[src/rtl/uart_rx_fifo.sv]
// Oversampling UART receiver (majority-vote sampling, parity/framing checks, sticky error flags)
// feeding a first-word-fall-through FIFO.
module uart_rx_fifo #(
  parameter int unsigned CLK_FREQ   = 100_000_000,
  parameter int unsigned BAUD_RATE  = 115200,
  parameter int unsigned OVERSAMPLE = 16,
  parameter int unsigned DATA_BITS  = 8,
  parameter int unsigned PARITY     = 0,
  parameter int unsigned STOP_BITS  = 1,
  parameter int unsigned FIFO_DEPTH = 16
) (
  input  logic                          clk,
  input  logic                          rst_n,
  input  logic                          uart_rx,
  input  logic                          rd_en,
  output logic [DATA_BITS-1:0]          rd_data,
  output logic                          rd_valid,
  output logic [$clog2(FIFO_DEPTH):0]   fifo_count,
  output logic                          frame_err,
  output logic                          parity_err,
  output logic                          overflow,
  input  logic                          err_clr
);
  localparam int unsigned TickDen = BAUD_RATE * OVERSAMPLE;
  localparam int unsigned Div     = (CLK_FREQ + TickDen / 2) / TickDen;
  localparam int unsigned DivW    = (Div > 1) ? $clog2(Div) : 1;
  localparam int unsigned SW      = $clog2(OVERSAMPLE);
  localparam int unsigned AW      = $clog2(FIFO_DEPTH);
  localparam int unsigned CW      = AW + 1;
  localparam int unsigned Mid     = OVERSAMPLE / 2;

  typedef enum logic [2:0] {StIdle, StStart, StData, StParity, StStop, StBreak} state_e;

  state_e                 state_q;
  logic                   rx_meta_q, rx_sync_q, rx_prev_q;
  logic [DivW-1:0]        div_cnt_q;
  logic [SW-1:0]          tick_cnt_q, hi_cnt_q;
  logic                   s0_q, s1_q;
  logic [3:0]             bit_cnt_q;
  logic [DATA_BITS-1:0]   data_q;
  logic                   bad_q, push_q, ferr_set_q, perr_set_q;
  logic                   tick, vote_now, vote;

  always_ff @(posedge clk or negedge rst_n) begin
    if (!rst_n) begin
      rx_meta_q <= 1'b1;
      rx_sync_q <= 1'b1;
      rx_prev_q <= 1'b1;
    end else begin
      rx_meta_q <= uart_rx;
      rx_sync_q <= rx_meta_q;
      rx_prev_q <= rx_sync_q;
    end
  end

  assign tick     = (state_q != StIdle) && (div_cnt_q == DivW'(Div - 1));
  assign vote_now = tick && (tick_cnt_q == SW'(Mid + 1));
  assign vote     = (s0_q & s1_q) | (s0_q & rx_sync_q) | (s1_q & rx_sync_q);

  // Tick phase is held at zero while idle so the first bit is sampled relative to the edge.
  always_ff @(posedge clk or negedge rst_n) begin
    if (!rst_n) begin
      div_cnt_q  <= '0;
      tick_cnt_q <= '0;
      s0_q       <= 1'b1;
      s1_q       <= 1'b1;
    end else if (state_q == StIdle) begin
      div_cnt_q  <= '0;
      tick_cnt_q <= '0;
    end else begin
      div_cnt_q <= tick ? '0 : div_cnt_q + 1'b1;
      if (tick) begin
        tick_cnt_q <= (tick_cnt_q == SW'(OVERSAMPLE - 1)) ? '0 : tick_cnt_q + 1'b1;
        if (tick_cnt_q == SW'(Mid - 1)) s0_q <= rx_sync_q;
        if (tick_cnt_q == SW'(Mid))     s1_q <= rx_sync_q;
      end
    end
  end

  always_ff @(posedge clk or negedge rst_n) begin
    if (!rst_n) begin
      state_q    <= StIdle;
      bit_cnt_q  <= '0;
      hi_cnt_q   <= '0;
      data_q     <= '0;
      bad_q      <= 1'b0;
      push_q     <= 1'b0;
      ferr_set_q <= 1'b0;
      perr_set_q <= 1'b0;
    end else begin
      push_q     <= 1'b0;
      ferr_set_q <= 1'b0;
      perr_set_q <= 1'b0;
      unique case (state_q)
        StIdle: begin
          if (rx_prev_q && !rx_sync_q) begin
            state_q   <= StStart;
            bad_q     <= 1'b0;
            bit_cnt_q <= '0;
          end
        end
        StStart: begin
          if (vote_now) state_q <= vote ? StIdle : StData;
        end
        StData: begin
          if (vote_now) begin
            data_q <= {vote, data_q[DATA_BITS-1:1]};
            if (bit_cnt_q == 4'(DATA_BITS - 1)) begin
              bit_cnt_q <= '0;
              state_q   <= (PARITY != 0) ? StParity : StStop;
            end else begin
              bit_cnt_q <= bit_cnt_q + 1'b1;
            end
          end
        end
        StParity: begin
          if (vote_now) begin
            if ((^data_q ^ vote) != (PARITY == 1)) begin
              perr_set_q <= 1'b1;
              bad_q      <= 1'b1;
            end
            state_q <= StStop;
          end
        end
        StStop: begin
          if (vote_now) begin
            if (!vote) begin
              ferr_set_q <= 1'b1;
              bad_q      <= 1'b1;
              hi_cnt_q   <= '0;
              state_q    <= StBreak;
            end else if (bit_cnt_q == 4'(STOP_BITS - 1)) begin
              push_q  <= !bad_q;
              state_q <= StIdle;
            end else begin
              bit_cnt_q <= bit_cnt_q + 1'b1;
            end
          end
        end
        StBreak: begin
          // Stay here until the line has been high for a whole bit of ticks.
          if (tick) begin
            if (!rx_sync_q)                           hi_cnt_q <= '0;
            else if (hi_cnt_q == SW'(OVERSAMPLE - 1)) state_q  <= StIdle;
            else                                      hi_cnt_q <= hi_cnt_q + 1'b1;
          end
        end
        default: state_q <= StIdle;
      endcase
    end
  end

  logic [DATA_BITS-1:0] mem_q [FIFO_DEPTH];
  logic [AW-1:0]        wr_ptr_q, rd_ptr_q;
  logic [CW-1:0]        count_q;
  logic                 full, pop, do_push;
  logic                 ferr_q, perr_q, ovf_q;

  assign full    = (count_q == CW'(FIFO_DEPTH));
  assign pop     = rd_en && (count_q != '0);
  assign do_push = push_q && (!full || pop);

  always_ff @(posedge clk) begin
    if (do_push) mem_q[wr_ptr_q] <= data_q;
  end

  always_ff @(posedge clk or negedge rst_n) begin
    if (!rst_n) begin
      wr_ptr_q <= '0;
      rd_ptr_q <= '0;
      count_q  <= '0;
    end else begin
      if (do_push) wr_ptr_q <= wr_ptr_q + 1'b1;
      if (pop)     rd_ptr_q <= rd_ptr_q + 1'b1;
      if (do_push && !pop)      count_q <= count_q + 1'b1;
      else if (!do_push && pop) count_q <= count_q - 1'b1;
    end
  end

  // Set wins over a simultaneous clear.
  always_ff @(posedge clk or negedge rst_n) begin
    if (!rst_n) begin
      ferr_q <= 1'b0;
      perr_q <= 1'b0;
      ovf_q  <= 1'b0;
    end else begin
      ferr_q <= ferr_set_q | (ferr_q & ~err_clr);
      perr_q <= perr_set_q | (perr_q & ~err_clr);
      ovf_q  <= (push_q && full && !pop) | (ovf_q & ~err_clr);
    end
  end

  assign rd_valid   = (count_q != '0);
  assign rd_data    = rd_valid ? mem_q[rd_ptr_q] : '0;
  assign fifo_count = count_q;
  assign frame_err  = ferr_q;
  assign parity_err = perr_q;
  assign overflow   = ovf_q;

endmodule

[config.mk]
export PLATFORM = ihp-sg13g2
export DESIGN_NAME = uart_rx_fifo
export DESIGN_NICKNAME = d
export VERILOG_FILES = /design/src/rtl/uart_rx_fifo.sv
export SDC_FILE = /design/constraint.sdc
export NUM_CORES = 1
export LEC_CHECK = 0
export ABC_CLOCK_PERIOD_IN_PS = 1600
export BUFFER_PORTS_ARGS = -buffer_cell sg13g2_buf_4
export CAP_MARGIN = 20
export CORE_UTILIZATION = 62
export CTS_BUF_LIST = sg13g2_buf_4
export CTS_CLUSTER_SIZE = 8
export DETAILED_ROUTE_END_ITERATION = 10
export GPL_ROUTABILITY_DRIVEN = 0
export PLACE_DENSITY = 0.83
export SLEW_MARGIN = 20
export SYNTH_ARGS = -nofsm -noshare
export SYNTH_HDL_FRONTEND = slang
export SYNTH_SLANG_ARGS = --single-unit
[constraint.sdc]
create_clock -name clk -period 1.6 [get_ports clk]
set_clock_uncertainty 0.1 [all_clocks]
set_input_delay 0.08 -clock clk [delete_from_list [all_inputs] [get_ports clk]]
set_output_delay 0.08 -clock clk [all_outputs]
set_load 0.02 [all_outputs]
[ihp-sg13g2_excerpts/config.mk]
# From ihp-sg13g2/config.mk (excerpt)
# The design's config.mk overrides what is set with ?=.
export DONT_USE_CELLS += \
sg13g2_lgcp_1 \
sg13g2_sighold \
sg13g2_slgcp_1 \
sg13g2_dfrbp_2
export CORE_MARGIN ?= 17.5
export PLACE_DENSITY ?= 0.65
export MIN_ROUTING_LAYER    ?= Metal2
export MAX_ROUTING_LAYER    ?= Metal5
[ihp-sg13g2_excerpts/tech.lef]
# From ihp-sg13g2/lef/sg13g2_tech.lef (excerpt)
LAYER Metal2
  TYPE ROUTING ;
  DIRECTION VERTICAL ;
  PITCH 0.48 ;
  WIDTH 0.20 ;
END Metal2
LAYER Metal3
  TYPE ROUTING ;
  DIRECTION HORIZONTAL ;
  PITCH 0.42 ;
  WIDTH 0.20 ;
END Metal3
LAYER Metal4
  TYPE ROUTING ;
  DIRECTION VERTICAL ;
  PITCH 0.48 ;
  WIDTH 0.20 ;
END Metal4
LAYER Metal5
  TYPE ROUTING ;
  DIRECTION HORIZONTAL ;
  PITCH 0.42 ;
  WIDTH 0.20 ;
END Metal5
# From ihp-sg13g2/lef/sg13g2_stdcell.lef (excerpt)
SITE CoreSite
  CLASS CORE ;
  SIZE 0.48 BY 3.78 ;
END CoreSite
[ihp-sg13g2_excerpts/setRC.tcl]
# From ihp-sg13g2/setRC.tcl (excerpt)
# kohm/um and pF/um, for estimates until the routed wires are extracted.
set_layer_rc -layer Metal2 -resistance 2.53519E-03 -capacitance 1.69121E-04
set_layer_rc -layer Metal3 -resistance 1.54329E-03 -capacitance 1.82832E-04
set_layer_rc -layer Metal4 -resistance 6.31424E-04 -capacitance 1.66454E-04
set_layer_rc -layer Metal5 -resistance 6.84051E-04 -capacitance 8.57431E-05
set_wire_rc -signal -resistance 2.07259E-03 -capacitance 1.73072E-04
set_wire_rc -clock -resistance 2.48603E-03 -capacitance 1.44812E-04
[ihp-sg13g2_excerpts/cells.lib]
/* An excerpt, not the whole library; the values are those that the flow read. Cells: for some kinds
   of gate, the type with the most total area after synthesis (run 1). Some cells of the worst setup
   path after layout (run 1) are included. Some of that path's arcs have their delay table, with
   only the index points near the path's slews and loads. Other cells, attributes and tables are
   omitted. */
/* ihp-sg13g2/lib/sg13g2_stdcell_typ_1p20V_25C.lib */
library (sg13g2_stdcell_typ_1p20V_25C) {
  delay_model : table_lookup;
  capacitive_load_unit (1,pf);
  leakage_power_unit : "1pW";
  time_unit : "1ns";
  voltage_unit : "1V";
  nom_temperature : 25;
  nom_voltage : 1.2;
  operating_conditions (sg13g2_stdcell_typ_1p20V_25C) {
    process : 1;
    temperature : 25;
    voltage : 1.2;
  }
  lu_table_template (TIMING_DELAY_7x7ds1) {
    variable_1 : input_net_transition;
    variable_2 : total_output_net_capacitance;
  }
  cell (sg13g2_buf_1) {
    area : 7.2576;
    cell_leakage_power : 110.317;
    pin (X) {
      direction : "output";
      function : "A";
    }
    pin (A) {
      direction : "input";
      capacitance : 0.00226339;
      rise_capacitance : 0.00229273;
      fall_capacitance : 0.00223405;
    }
  }
  cell (sg13g2_buf_8) {
    area : 23.5872;
    pin (X) {
      direction : "output";
      function : "A";
      timing () {
        related_pin : "A";
        timing_sense : positive_unate;
        timing_type : combinational;
        cell_fall (TIMING_DELAY_7x7ds1) {
          index_1 ("0.0186, 0.0966");
          index_2 ("0.001, 0.1872");
          values ( \
            "0.0630408, 0.128584", \
            "0.100198, 0.166951" \
          );
        }
      }
    }
    pin (A) {
      direction : "input";
      capacitance : 0.00856578;
      rise_capacitance : 0.00870885;
      fall_capacitance : 0.00842272;
    }
  }
  cell (sg13g2_dfrbpq_1) {
    area : 48.9888;
    cell_leakage_power : 510.516;
    pin (Q) {
      direction : "output";
      function : "IQ";
    }
    pin (CLK) {
      direction : "input";
      capacitance : 0.00276968;
      rise_capacitance : 0.00296935;
      fall_capacitance : 0.00253673;
    }
    pin (D) {
      direction : "input";
      capacitance : 0.00141962;
      rise_capacitance : 0.00140953;
      fall_capacitance : 0.00142972;
    }
    pin (RESET_B) {
      direction : "input";
      capacitance : 0.00508666;
      rise_capacitance : 0.00509659;
      fall_capacitance : 0.00507838;
    }
    ff (IQ,IQN) {
      clear : "RESET_B'";
      clocked_on : "CLK";
      next_state : "D";
    }
  }
  cell (sg13g2_dfrbpq_2) {
    area : 50.8032;
    pin (Q) {
      direction : "output";
      function : "IQ";
      timing () {
        related_pin : "CLK";
        timing_sense : non_unate;
        timing_type : rising_edge;
        cell_rise (TIMING_DELAY_7x7ds1) {
          index_1 ("0.0186, 0.0966");
          index_2 ("0.0468, 0.078, 0.1296");
          values ( \
            "0.239245, 0.282804, 0.354412", \
            "0.276785, 0.320311, 0.392013" \
          );
        }
      }
    }
    pin (CLK) {
      direction : "input";
      capacitance : 0.00277906;
      rise_capacitance : 0.00297907;
      fall_capacitance : 0.00254571;
    }
    pin (D) {
      direction : "input";
      capacitance : 0.00142328;
      rise_capacitance : 0.00141333;
      fall_capacitance : 0.00143324;
    }
    pin (RESET_B) {
      direction : "input";
      capacitance : 0.00513072;
      rise_capacitance : 0.00514108;
      fall_capacitance : 0.00512209;
    }
    ff (IQ,IQN) {
      clear : "RESET_B'";
      clocked_on : "CLK";
      next_state : "D";
    }
  }
  cell (sg13g2_mux2_1) {
    area : 18.144;
    cell_leakage_power : 246.339;
    pin (X) {
      direction : "output";
      function : "(!S*A0)+(S*A1)";
    }
    pin (A0) {
      direction : "input";
      capacitance : 0.00278055;
      rise_capacitance : 0.00282301;
      fall_capacitance : 0.00273808;
    }
    pin (A1) {
      direction : "input";
      capacitance : 0.00288461;
      rise_capacitance : 0.0029269;
      fall_capacitance : 0.00284232;
    }
    pin (S) {
      direction : "input";
      capacitance : 0.00505031;
      rise_capacitance : 0.00509659;
      fall_capacitance : 0.00500403;
    }
  }
  cell (sg13g2_mux4_1) {
    area : 38.1024;
    pin (X) {
      direction : "output";
      function : "(A0*(!S0*!S1))+(A1*(S0*!S1))+(A2*(!S0*S1))+(A3*(S0*S1))";
      timing () {
        related_pin : "A2";
        timing_sense : positive_unate;
        timing_type : combinational;
        cell_fall (TIMING_DELAY_7x7ds1) {
          index_1 ("0.0186, 0.0966, 0.174");
          index_2 ("0.001, 0.0234");
          values ( \
            "0.169884, 0.250933", \
            "0.201829, 0.282889", \
            "0.227137, 0.308401" \
          );
        }
      }
    }
    pin (A0) {
      direction : "input";
      capacitance : 0.0027824;
      rise_capacitance : 0.00282588;
      fall_capacitance : 0.00273892;
    }
    pin (A1) {
      direction : "input";
      capacitance : 0.00275974;
      rise_capacitance : 0.00280055;
      fall_capacitance : 0.00271894;
    }
    pin (A2) {
      direction : "input";
      capacitance : 0.00278105;
      rise_capacitance : 0.0028228;
      fall_capacitance : 0.0027393;
    }
    pin (A3) {
      direction : "input";
      capacitance : 0.00284281;
      rise_capacitance : 0.00288339;
      fall_capacitance : 0.00280222;
    }
    pin (S0) {
      direction : "input";
      capacitance : 0.00824878;
      rise_capacitance : 0.00983066;
      fall_capacitance : 0.0066669;
    }
    pin (S1) {
      direction : "input";
      capacitance : 0.00501805;
      rise_capacitance : 0.0050733;
      fall_capacitance : 0.0049628;
    }
  }
  cell (sg13g2_nor2b_2) {
    area : 12.7008;
    pin (Y) {
      direction : "output";
      function : "!(A+!B_N)";
      timing () {
        related_pin : "B_N";
        timing_sense : positive_unate;
        timing_type : combinational;
        cell_fall (TIMING_DELAY_7x7ds1) {
          index_1 ("0.0186, 0.0966, 0.174");
          index_2 ("0.001, 0.0468");
          values ( \
            "0.0700496, 0.129777", \
            "0.10684, 0.167617", \
            "0.131482, 0.193655" \
          );
        }
      }
    }
    pin (A) {
      direction : "input";
      capacitance : 0.00567165;
      rise_capacitance : 0.00582798;
      fall_capacitance : 0.00551533;
    }
    pin (B_N) {
      direction : "input";
      capacitance : 0.00268047;
      rise_capacitance : 0.00272502;
      fall_capacitance : 0.00263592;
    }
  }
}
The excerpt's cells in the synthesized netlist (run 1)
Cells by type: dfrbpq_1 (number 182, area of all instances 8916.0 sq um); mux2_1 (number 138, area of all instances 2503.9 sq um); mux4_1 (number 40, area of all instances 1524.1 sq um); buf_1 (number 47, area of all instances 341.1 sq um); types not in the excerpt (27) (number 251, area of all instances 2465.7 sq um); all cells (number 658, area of all instances 15750.7 sq um).

Cell delays on the worst setup path of the routed design (run 1)
Loads are pin plus wire capacitance. Wire resistance can move a delay away from a plain table lookup.

Path type: flip-flop to output port. Clock arrival at the launching flip-flop: 0.3970 ns.

Arc by arc: dfrbpq_2 (timing arc CLK -> Q, edges rise -> rise, wire delay to the input 0.0000 ns, input slew 0.0453 ns, fanout 7, load capacitance 0.0574 pF, cell delay 0.2658 ns, arrival at the output 0.6628 ns); buf_1 (timing arc A -> X, edges rise -> rise, wire delay to the input 0.0023 ns, input slew 0.1229 ns, fanout 3, load capacitance 0.0321 pF, cell delay 0.1804 ns, arrival at the output 0.8455 ns); mux4_1 (timing arc S1 -> X, edges rise -> fall, wire delay to the input 0.0009 ns, input slew 0.1367 ns, fanout 1, load capacitance 0.0134 pF, cell delay 0.1966 ns, arrival at the output 1.0430 ns); mux4_1 (timing arc A2 -> X, edges fall -> fall, wire delay to the input 0.0002 ns, input slew 0.0700 ns, fanout 1, load capacitance 0.0059 pF, cell delay 0.2086 ns, arrival at the output 1.2518 ns); nor2b_2 (timing arc B_N -> Y, edges fall -> fall, wire delay to the input 0.0001 ns, input slew 0.0484 ns, fanout 1, load capacitance 0.0108 pF, cell delay 0.0969 ns, arrival at the output 1.3487 ns); buf_8 (timing arc A -> X, edges fall -> fall, wire delay to the input 0.0001 ns, input slew 0.0341 ns, fanout 1, load capacitance 0.0217 pF, cell delay 0.0777 ns, arrival at the output 1.4266 ns).

Data arrival time: 1.4268 ns. Data required time: 1.4200 ns. Slack: -0.0068 ns.

==> metrics, run 1 <==
result of the run finished, violations left; failing checks fanout limit, setup timing; worst setup path start rd_ptr_q[1]; commonest non-fill, non-tap cell in the layout dfrbpq_1; vias per cell 6.255; clock buffer depth 3; DP Area 0.01706 mm2; CTS Buf Count 49; die height 194.4 um; Reg2Reg Setup Slack 0.07 ns; Reg power frac 0.590; Sw Share 0.1820; sequential area share after synthesis 0.5661; FF-to-FF End bit_cnt_q[2]; Detailed Route WL 26060 um; multi-input logic area 0.006245 mm2; Clk pwr share 0.201; CP Capture Point rd_data[4]; Max VDD drop 5.353 mV; most frequent cells in the layout 180 x dfrbpq_1, 138 x mux2_1, 128 x tiehi; # Taps 0; Synth area leaders dfrbpq_1 57%, mux2_1 16%, mux4_1 9.7%; # DRC 0; Die W 194.4 um; layout cell share with drive strength beyond 1 0.1282; Leakage Power 532.0 nW; GRT overflow 0; Crit. End Element output pin; crit-path cells buf_1, mux4_1, mux4_1, nor2b_2, buf_8; P&R area growth vs syn 15.70%; first-pass GRT wire length around 40000 um; Die ar. 0.03779 mm2; Core ar. 0.02462 mm2; port bufs 21; final instance area 0.01822 mm2; max_cap viols 0; max-fanout violation count 1; Initial Util 0.6397; # H-tree levels 5; logic gate share of total power 0.209; Worst Tran Pin Value 0.2861 ns; synthesized cell area 0.01575 mm2; slew margin rel. 0.8859; Crit Path Class reg2out; CP dominant cell by count mux4_1; Syn Inst Count 658; TritonCTS clock tree built; final core utilization 0.7401; CP Max Fanout 7; Worst path max stage delay approximately 0.27 ns; worst r2r src div_cnt_q[0]; Worst-Skew Late Latency 0.40 ns; antenna cells 0; DP HPWL 18580 um; Synth top area share 0.5661; WL/cell approximately 29 um; drt pass-1 iters 4; Most used DFF post-synth dfrbpq_1; final hold violation count 0; Total Power 11.10 mW; dpl ws 0.05554 ns; fill count 919; routed length on Metal2 15100 um; gr usage total 0.09317; CTS Root Cell buf_4; worst hold path type in2reg; worst setup margin -0.006816 ns; RSZ-0062 raised after global routing yes; period utilisation layout 1.004; r2r worst-path depth 8; WL Metal4 669 um; Syn Area/Cell 23.94 um2; post-layout minimum cycle time approximately 1.6 ns; Initial DRC Count 322; Netlist cell types 31; CTS Sinks 182; std cell rows 41; antenna violations before repair 0; crit path DAT 1.43 ns; slowest stage cell, crit path dfrbpq_2; area leader, netlist dfrbpq_1; Net count, final 886; Psw 2.020 mW; final setup vio count 1; clock-pin slew on the worst setup and hold paths roughly 0.050 ns; fmax 0.6223 GHz; Seq. cell area 0.008920 mm2; I/O pin total 22; residual antenna-violating net count after detailed routing 0; number of synthesized register bits 182; count of pins over their slew limit 0; internal power 9.078 mW; Synthesis Warnings 1; vias in the first global route 5890; largest net degree at the start of global routing 17; routed length on Metal3 10290 um; Power Density between 600 and 700 mW/mm2; Final Non-Filler Cells 889; via count 5561; startpoint types register; Worst EP required 1.42 ns; dpl cells 818
layer usage:
metal   GRT usage  up-vias  share of wire
Metal1          -     2849              -
Metal2     0.2493     2593           0.58
Metal3     0.1349      119           0.39
Metal4  0.0004729        0          0.026
Metal5          0        -              0
metrics by stage:
| step | hold slack [ns] | setup TNS [ns] |
|---|---|---|
| after floorplan | 0.03084 | 0 |
| after global placement | 0.08720 | 0 |
| after detailed placement | 0.09548 | 0 |
| after CTS | 0.05585 | -0.02305 |
| after global routing | 0.03477 | -0.6459 |
| final | 0.07535 | -0.006816 |
state kept, by name, indices dropped and copies added, names as in the netlist, 3 cells and up:
| signal | flops |
|---|---|
| wr_ptr_q | 4 |
| div_cnt_q | 6 |
| hi_cnt_q | 4 |
| data_q | 8 |
| tick_cnt_q | 4 |
| mem_q | 128 |
| state_q | 3 |
| fifo_count | 5 |
| rd_ptr_q | 4 |
| bit_cnt_q | 4 |
logic make-up after synthesis:
group | after synthesis | synth area share
AND/OR/NAND/NOR | 143 | 0.08306
multiplexers | 178 | 0.2557
other | 1 | 0.0004608
XOR/XNOR | 28 | 0.02580
AO/OA/AOI/OAI | 47 | 0.03006
flip-flops | 182 | 0.5661
buffers and inverters | 79 | 0.03882
Yosys cell counts (all sizes together) (6+ instances only):
cell      n
nand2b   16
or2       7
nand3    14
nor2b    16
mux2    138
nor2     26
nand3b    6
buf      66
nor3     19
inv      13
a21oi    12
nor4      6
xnor2    22
mux4     40
xor2      6
o21ai    22
nand2    20
a21o      9
dfrbpq  182
power groups by stage:
stage	combinational [mW]	clock (mW)	sequential, mW
detailed placement	1.99	0	6.63
global route	2.40	2.43	6.55
floorplan	1.67	0	6.57
CTS	2.25	2.24	6.54
finish	2.32	2.23	6.55
global placement	1.95	0	6.62
timing repair:
action,in CTS,in global routing
setup buffers,3,5
resized for setup,29,7
endpoints found under the hold margin,27,0
pin swaps,1,1
endpoints found under the setup margin,9,32
cloned,0,0
hold buffers,4,0
worst min path at each step:
stage,startpoint,endpoint,slack [ns],depth (start not counted)
global route,uart_rx,rx_meta_q,0.03,3
detailed placement,rx_meta_q,rx_sync_q,0.1,0
floorplan,uart_rx,rx_meta_q,0.03,1
global placement,rx_meta_q,rx_sync_q,0.09,0
finish,uart_rx,rx_meta_q,0.08,3
CTS,uart_rx,rx_meta_q,0.06,3
worst max-delay path: cells and delay by family, from the launching register on:
kind	cells	cell delay [ns]
multiplexers	2	0.41
buffers and inverters	2	0.26
flip-flops	1	0.27
AND/OR/NAND/NOR	1	0.10
layout make-up:
| type | count | area share |
|---|---|---|
| multi-input cells | 396 | 0.3427 |
| repair buffers | 111 | 0.07099 |
| clock inverters | 10 | 0.002987 |
| tie cells | 128 | 0.05098 |
| inverters | 13 | 0.003883 |
| flip-flops and latches | 182 | 0.4894 |
| clock buffers | 49 | 0.03903 |
Note: power is estimated with default switching activity, not from simulation.
==> inputs of run 2 (changes only) <==
--- a/config.mk
+++ b/config.mk
@@ -8,12 +8,12 @@
 export ABC_CLOCK_PERIOD_IN_PS = 1600
 export BUFFER_PORTS_ARGS = -buffer_cell sg13g2_buf_4
 export CAP_MARGIN = 20
-export CORE_UTILIZATION = 62
+export CORE_UTILIZATION = 50
 export CTS_BUF_LIST = sg13g2_buf_4
 export CTS_CLUSTER_SIZE = 8
 export DETAILED_ROUTE_END_ITERATION = 10
 export GPL_ROUTABILITY_DRIVEN = 0
-export PLACE_DENSITY = 0.83
+export PLACE_DENSITY = 0.69
 export SLEW_MARGIN = 20
 export SYNTH_ARGS = -nofsm -noshare
 export SYNTH_HDL_FRONTEND = slang
==> metrics, run 2 (synthesis results as in run 1) <==
result of the run finished, violations left; failing checks fanout limit, setup timing; fmax 0.6083 GHz; vias per cell 6.061; CTS Sinks 182; slew margin rel. 0.8433; worst r2r src div_cnt_q[0]; Hold Path Sink rx_meta_q; gr usage total 0.07498; post-layout minimum cycle time 1.644 ns; crit path DAT 1.46 ns; Top Registers mem_q: 128 flops, data_q: 8 flops, div_cnt_q: 6 flops; Initial Util 0.5114; Crit Path Class reg2out; worst setup margin -0.04380 ns; RSZ-0062 raised after global routing yes; I/O pin total 22; Leakage Power between 800 and 900 nW; dpl cells approximately 830; port bufs 21; Reg2Reg Setup Slack 0.09 ns; Worst-Skew Late Latency 0.40 ns; layout cell share with drive strength beyond 1 0.1322; first-pass GRT wire length 39560 um; FF-to-FF End bit_cnt_q[1]; die height 212.5 um; vias in the first global route 5938; final setup vio count 5; Worst Tran Pin Value ~0.4 ns; # DRC 0; antenna violations before repair 0; Crit. End Element output pin; GRT overflow 0; Detailed Route WL 24920 um; Largest register FFs 128; CTS Buf Count 49; startpoint types register; final core utilization 0.5940; Core ar. 0.03080 mm2; via count between 5000 and 6000; residual antenna-violating net count after detailed routing 0; DP HPWL 18400 um; P&R area growth vs syn 16.14%; Power Density between 600 and 700 mW/mm2; clock buffer depth 3; antenna cells 0; TritonCTS clock tree built; Final Non-Filler Cells 900; final hold violation count 0; count of pins over their slew limit 0; critical hold path startpoint uart_rx; worst hold path type in2reg; Initial DRC Count just under 200; max-fanout violation count 1; drt pass-1 iters 4; most flop-heavy register mem_q; CP Max Fanout 7; Net count, final 897; clock-pin slew on the worst setup and hold paths 0.05 ns; Die ar. 0.04515 mm2; Die W 212.5 um; Worst EP required about 1.4 ns; dpl ws -0.02745 ns; std cell rows 46; WL/cell 27.69 um; largest net degree at the start of global routing 17; most frequent cells in the layout 180 x dfrbpq_1, 138 x mux2_1, 128 x tiehi; r2r worst-path depth 8; CTS Root Cell buf_4; max_cap viols 0; Max VDD drop 6.931 mV; period utilisation layout 1.027; # H-tree levels 5; WHS Path Cells 3; commonest non-fill, non-tap cell in the layout dfrbpq_1; sum of negative setup slack -0.1131 ns; # Taps 0
==> run 2: how the worst max path moves through the flow <==
stage	from	to	slack, ns	cells past startpoint
2_1_floorplan	fifo_count[0]	mem_q[2][1]	0.09	10
3_3_place_gp	fifo_count[4]	mem_q[0][4]	-0.01	6
3_5_place_dp	fifo_count[2]	mem_q[5][6]	-0.03	7
4_1_cts	rd_ptr_q[0]	rd_data[5]	-0.08	6
5_1_grt	rd_ptr_q[0]	rd_data[5]	-0.15	6
6_report	rd_ptr_q[0]	rd_data[5]	-0.04	6
==> run 2: timing repair <==
| item | CTS | global route |
|---|---|---|
| endpoints found under the hold margin | 14 | 0 |
| setup buffers | 4 | 6 |
| resized for setup | 27 | 11 |
| setup endpoints to repair | 32 | 71 |
| pin swaps | 0 | 4 |
| hold buffers | 5 | 0 |
==> run 2: layer usage <==
metal,vias to the layer above,wire length (um),track usage
Metal5,-,0,0
Metal4,0,325,0.0001958
Metal3,74,10860,0.1191
Metal2,2518,13740,0.1876
Metal1,2863,-,-
==> run 2: where the power goes <==
group | switching [mW] | total, mW | internal, mW
Combinational | 0.783 | 2.29 | 1.51
Clock | 1.09 | 2.23 | 1.14
Sequential | 0.123 | 6.52 | 6.40
==> run 2: metrics by stage <==
step / instance area, um2 / hold slack [ns] / power, mW
final: 18290 / 0.07180 / 11.04
after global routing: 18290 / 0.04507 / 11.39
after CTS: 18200 / 0.05460 / 11.06
after detailed placement: 17140 / 0.08716 / 8.668
after global placement: 17140 / 0.08513 / 8.630
after floorplan: 16670 / 0.03084 / 8.244
==> run 2: critical path: stages, from the launching register on <==
cell	delay [ns]
dfrbpq_2	0.23
buf_16	0.10
buf_16	0.08
mux4_1	0.28
mux4_1	0.20
nor2b_2	0.09
buf_4	0.08
==> run 2: final cells by class <==
class | instances | area [um2]
clock buffer | 49 | 711.2
clock inverter | 10 | 54.43
fill | 1523 | 12500
inverter | 13 | 70.76
multi-input combinational | 396 | 6261
sequential | 182 | 8920
tie | 128 | 929.0
timing repair buffer | 122 | 1346
==> inputs of run 3 (changes only) <==
--- a/config.mk
+++ b/config.mk
@@ -6,14 +6,16 @@
 export NUM_CORES = 1
 export LEC_CHECK = 0
 export ABC_CLOCK_PERIOD_IN_PS = 1600
-export BUFFER_PORTS_ARGS = -buffer_cell sg13g2_buf_4
 export CAP_MARGIN = 20
+export CELL_PAD_IN_SITES_DETAIL_PLACEMENT = 0
+export CELL_PAD_IN_SITES_GLOBAL_PLACEMENT = 1
 export CORE_UTILIZATION = 50
-export CTS_BUF_LIST = sg13g2_buf_4
+export CTS_BUF_LIST = sg13g2_buf_2
 export CTS_CLUSTER_SIZE = 8
 export DETAILED_ROUTE_END_ITERATION = 10
+export DONT_BUFFER_PORTS = 1
 export GPL_ROUTABILITY_DRIVEN = 0
-export PLACE_DENSITY = 0.69
+export PLACE_DENSITY_LB_ADDON = 0.1
 export SLEW_MARGIN = 20
 export SYNTH_ARGS = -nofsm -noshare
 export SYNTH_HDL_FRONTEND = slang
==> metrics, run 3 (synthesis results as in run 1) <==
result of the run finished, violations left; failing checks fanout limit, setup timing; commonest non-fill, non-tap cell in the layout dfrbpq_1; worst setup margin -0.08843 ns; final core utilization 0.5774; Initial DRC Count approximately 230; GRT overflow 0; slowest stage cell, crit path mux4_1; Power Density roughly 580 mW/mm2; CTS Root Cell buf_2; worst hold path type in2reg; Total Power roughly 10 mW; crit path DAT about 1.5 ns; critical path's top delay family multiplexers; DP HPWL 18290 um; first-pass GRT wire length ~39000 um; drt pass-1 iters 4; Die W 212.5 um; clock-pin slew on the worst setup and hold paths around 0.07 ns; Detailed Route WL between 20000 and 30000 um; gr usage total 0.07470; multi-input logic area 0.006281 mm2; post-layout minimum cycle time about 1.7 ns; count of pins over their slew limit 0; Initial Util 0.5114; layout cell share with drive strength beyond 1 0.1190; Buf/Inv on CP 3; Crit Path Class reg2out; # Taps 0; # H-tree levels 5; worst r2r src div_cnt_q[5]; P&R area growth vs syn 12.89%; std cell rows 46; crit-path cells buf_8, buf_8, mux4_1, mux4_1, nor2b_2, buf_2; Largest register FFs ~130; fmax roughly 0.59 GHz; vias per cell 6.134; antenna violations before repair 0; most flop-heavy register mem_q; largest net degree at the start of global routing 55; Top Registers mem_q: 128 flops, data_q: 8 flops, div_cnt_q: 6 flops; Max VDD drop a little under 6 mV; max-fanout violation count 1; critical hold path startpoint err_clr; Crit. End Element output pin; Worst path max stage delay 0.25 ns; TritonCTS clock tree built; fill count 1580; Worst-Skew Late Latency 0.47 ns; worst setup path start rd_ptr_q[0]; Net count, final 879; Leakage Power about 900 nW; final setup vio count 8; CTS Sinks 182; die height 212.5 um; antenna cells 0; WL/cell 28.67 um; # DRC 0; Core ar. 0.03080 mm2; CP Max Fanout 8; vias in the first global route 5732; Seq. cell area between 0.008 and 0.009 mm2; most frequent cells in the layout 179 x dfrbpq_1, 138 x mux2_1, 128 x tiehi; Worst Tran Pin Value 0.3996 ns; Worst EP required 1.42 ns; slew margin rel. 0.8406; max_cap viols 0; port bufs 0; via count around 5400; clock buffer depth 3; residual antenna-violating net count after detailed routing 0; startpoint types register; final hold violation count 0; CTS Buf Count 49; Die ar. 0.04515 mm2; sum of negative setup slack -0.5402 ns; I/O pin total 22; period utilisation layout 1.055; RSZ-0062 raised after global routing yes
[run 3: path summary, 6_finish.rpt]
| path | endpoint | slack [ns] | cells after the start |
|---|---|---|---|
| max in group asynchronous | div_cnt_q[4] | 0.63 | 4 |
| min in group asynchronous | data_q[7] | 0.19 | 2 |
| worst max register to register | data_q[4] | 0.12 | 7 |
| worst max-delay path | rd_data[7] | -0.09 | 6 |
| worst min-delay path | parity_err | 0.07 | 3 |
| worst min register to register | rx_sync_q | 0.14 | 0 |
[run 3: layout make-up]
type | count | area share
sequential | 182 | 0.5017
multi-input combinational | 396 | 0.3533
timing repair buffer | 104 | 0.06071
tie | 128 | 0.05224
clock buffer | 49 | 0.02500
inverter | 13 | 0.003980
clock inverter | 10 | 0.003061
[run 3: through the flow]
stage          instance area [um2]  std cells  hold slack, ns  setup WS (ns)
2_1_floorplan                16670        785         0.03084        0.08913
3_3_place_gp                 16790        799         0.03531       -0.04053
3_5_place_dp                 16790        799         0.03370       -0.06783
4_1_cts                      17610        866         0.05094        -0.1119
5_1_grt                      17780        882        0.006955        -0.2190
6_report                     17780        882         0.07159       -0.08843
[run 3: power breakdown]
| part | internal [mW] | switching (mW) | total [mW] |
|---|---|---|---|
| clock | 0.626 | 1.05 | 1.68 |
| sequential | 6.36 | 0.133 | 6.49 |
| combinational | 1.43 | 0.738 | 2.17 |
[run 3: routing by layer]
| layer | vias to the layer above | wire length (um) | share of wire | track usage |
|---|---|---|---|---|
| Metal5 | - | 7 | 0.00028 | 0 |
| Metal2 | 2516 | 13680 | 0.54 | 0.1858 |
| Metal4 | 2 | 362 | 0.014 | 0 |
| Metal3 | 73 | 11240 | 0.44 | 0.1197 |
| Metal1 | 2819 | - | - | - |
[run 3: tightest hold or removal path, delay by kind of cell]
kind	cells	cell delay, ns
compound gates	1	0.11
buf+inv	2	0.39
[run 3: timing repair]
action | in CTS | in global routing
hold endpoints to repair | 69 | 0
hold buffers | 6 | 0
gates cloned | 0 | 0
gates resized for setup | 31 | 9
endpoints found under the setup margin | 37 | 38
pin swaps | 0 | 2
setup buffers | 2 | 7
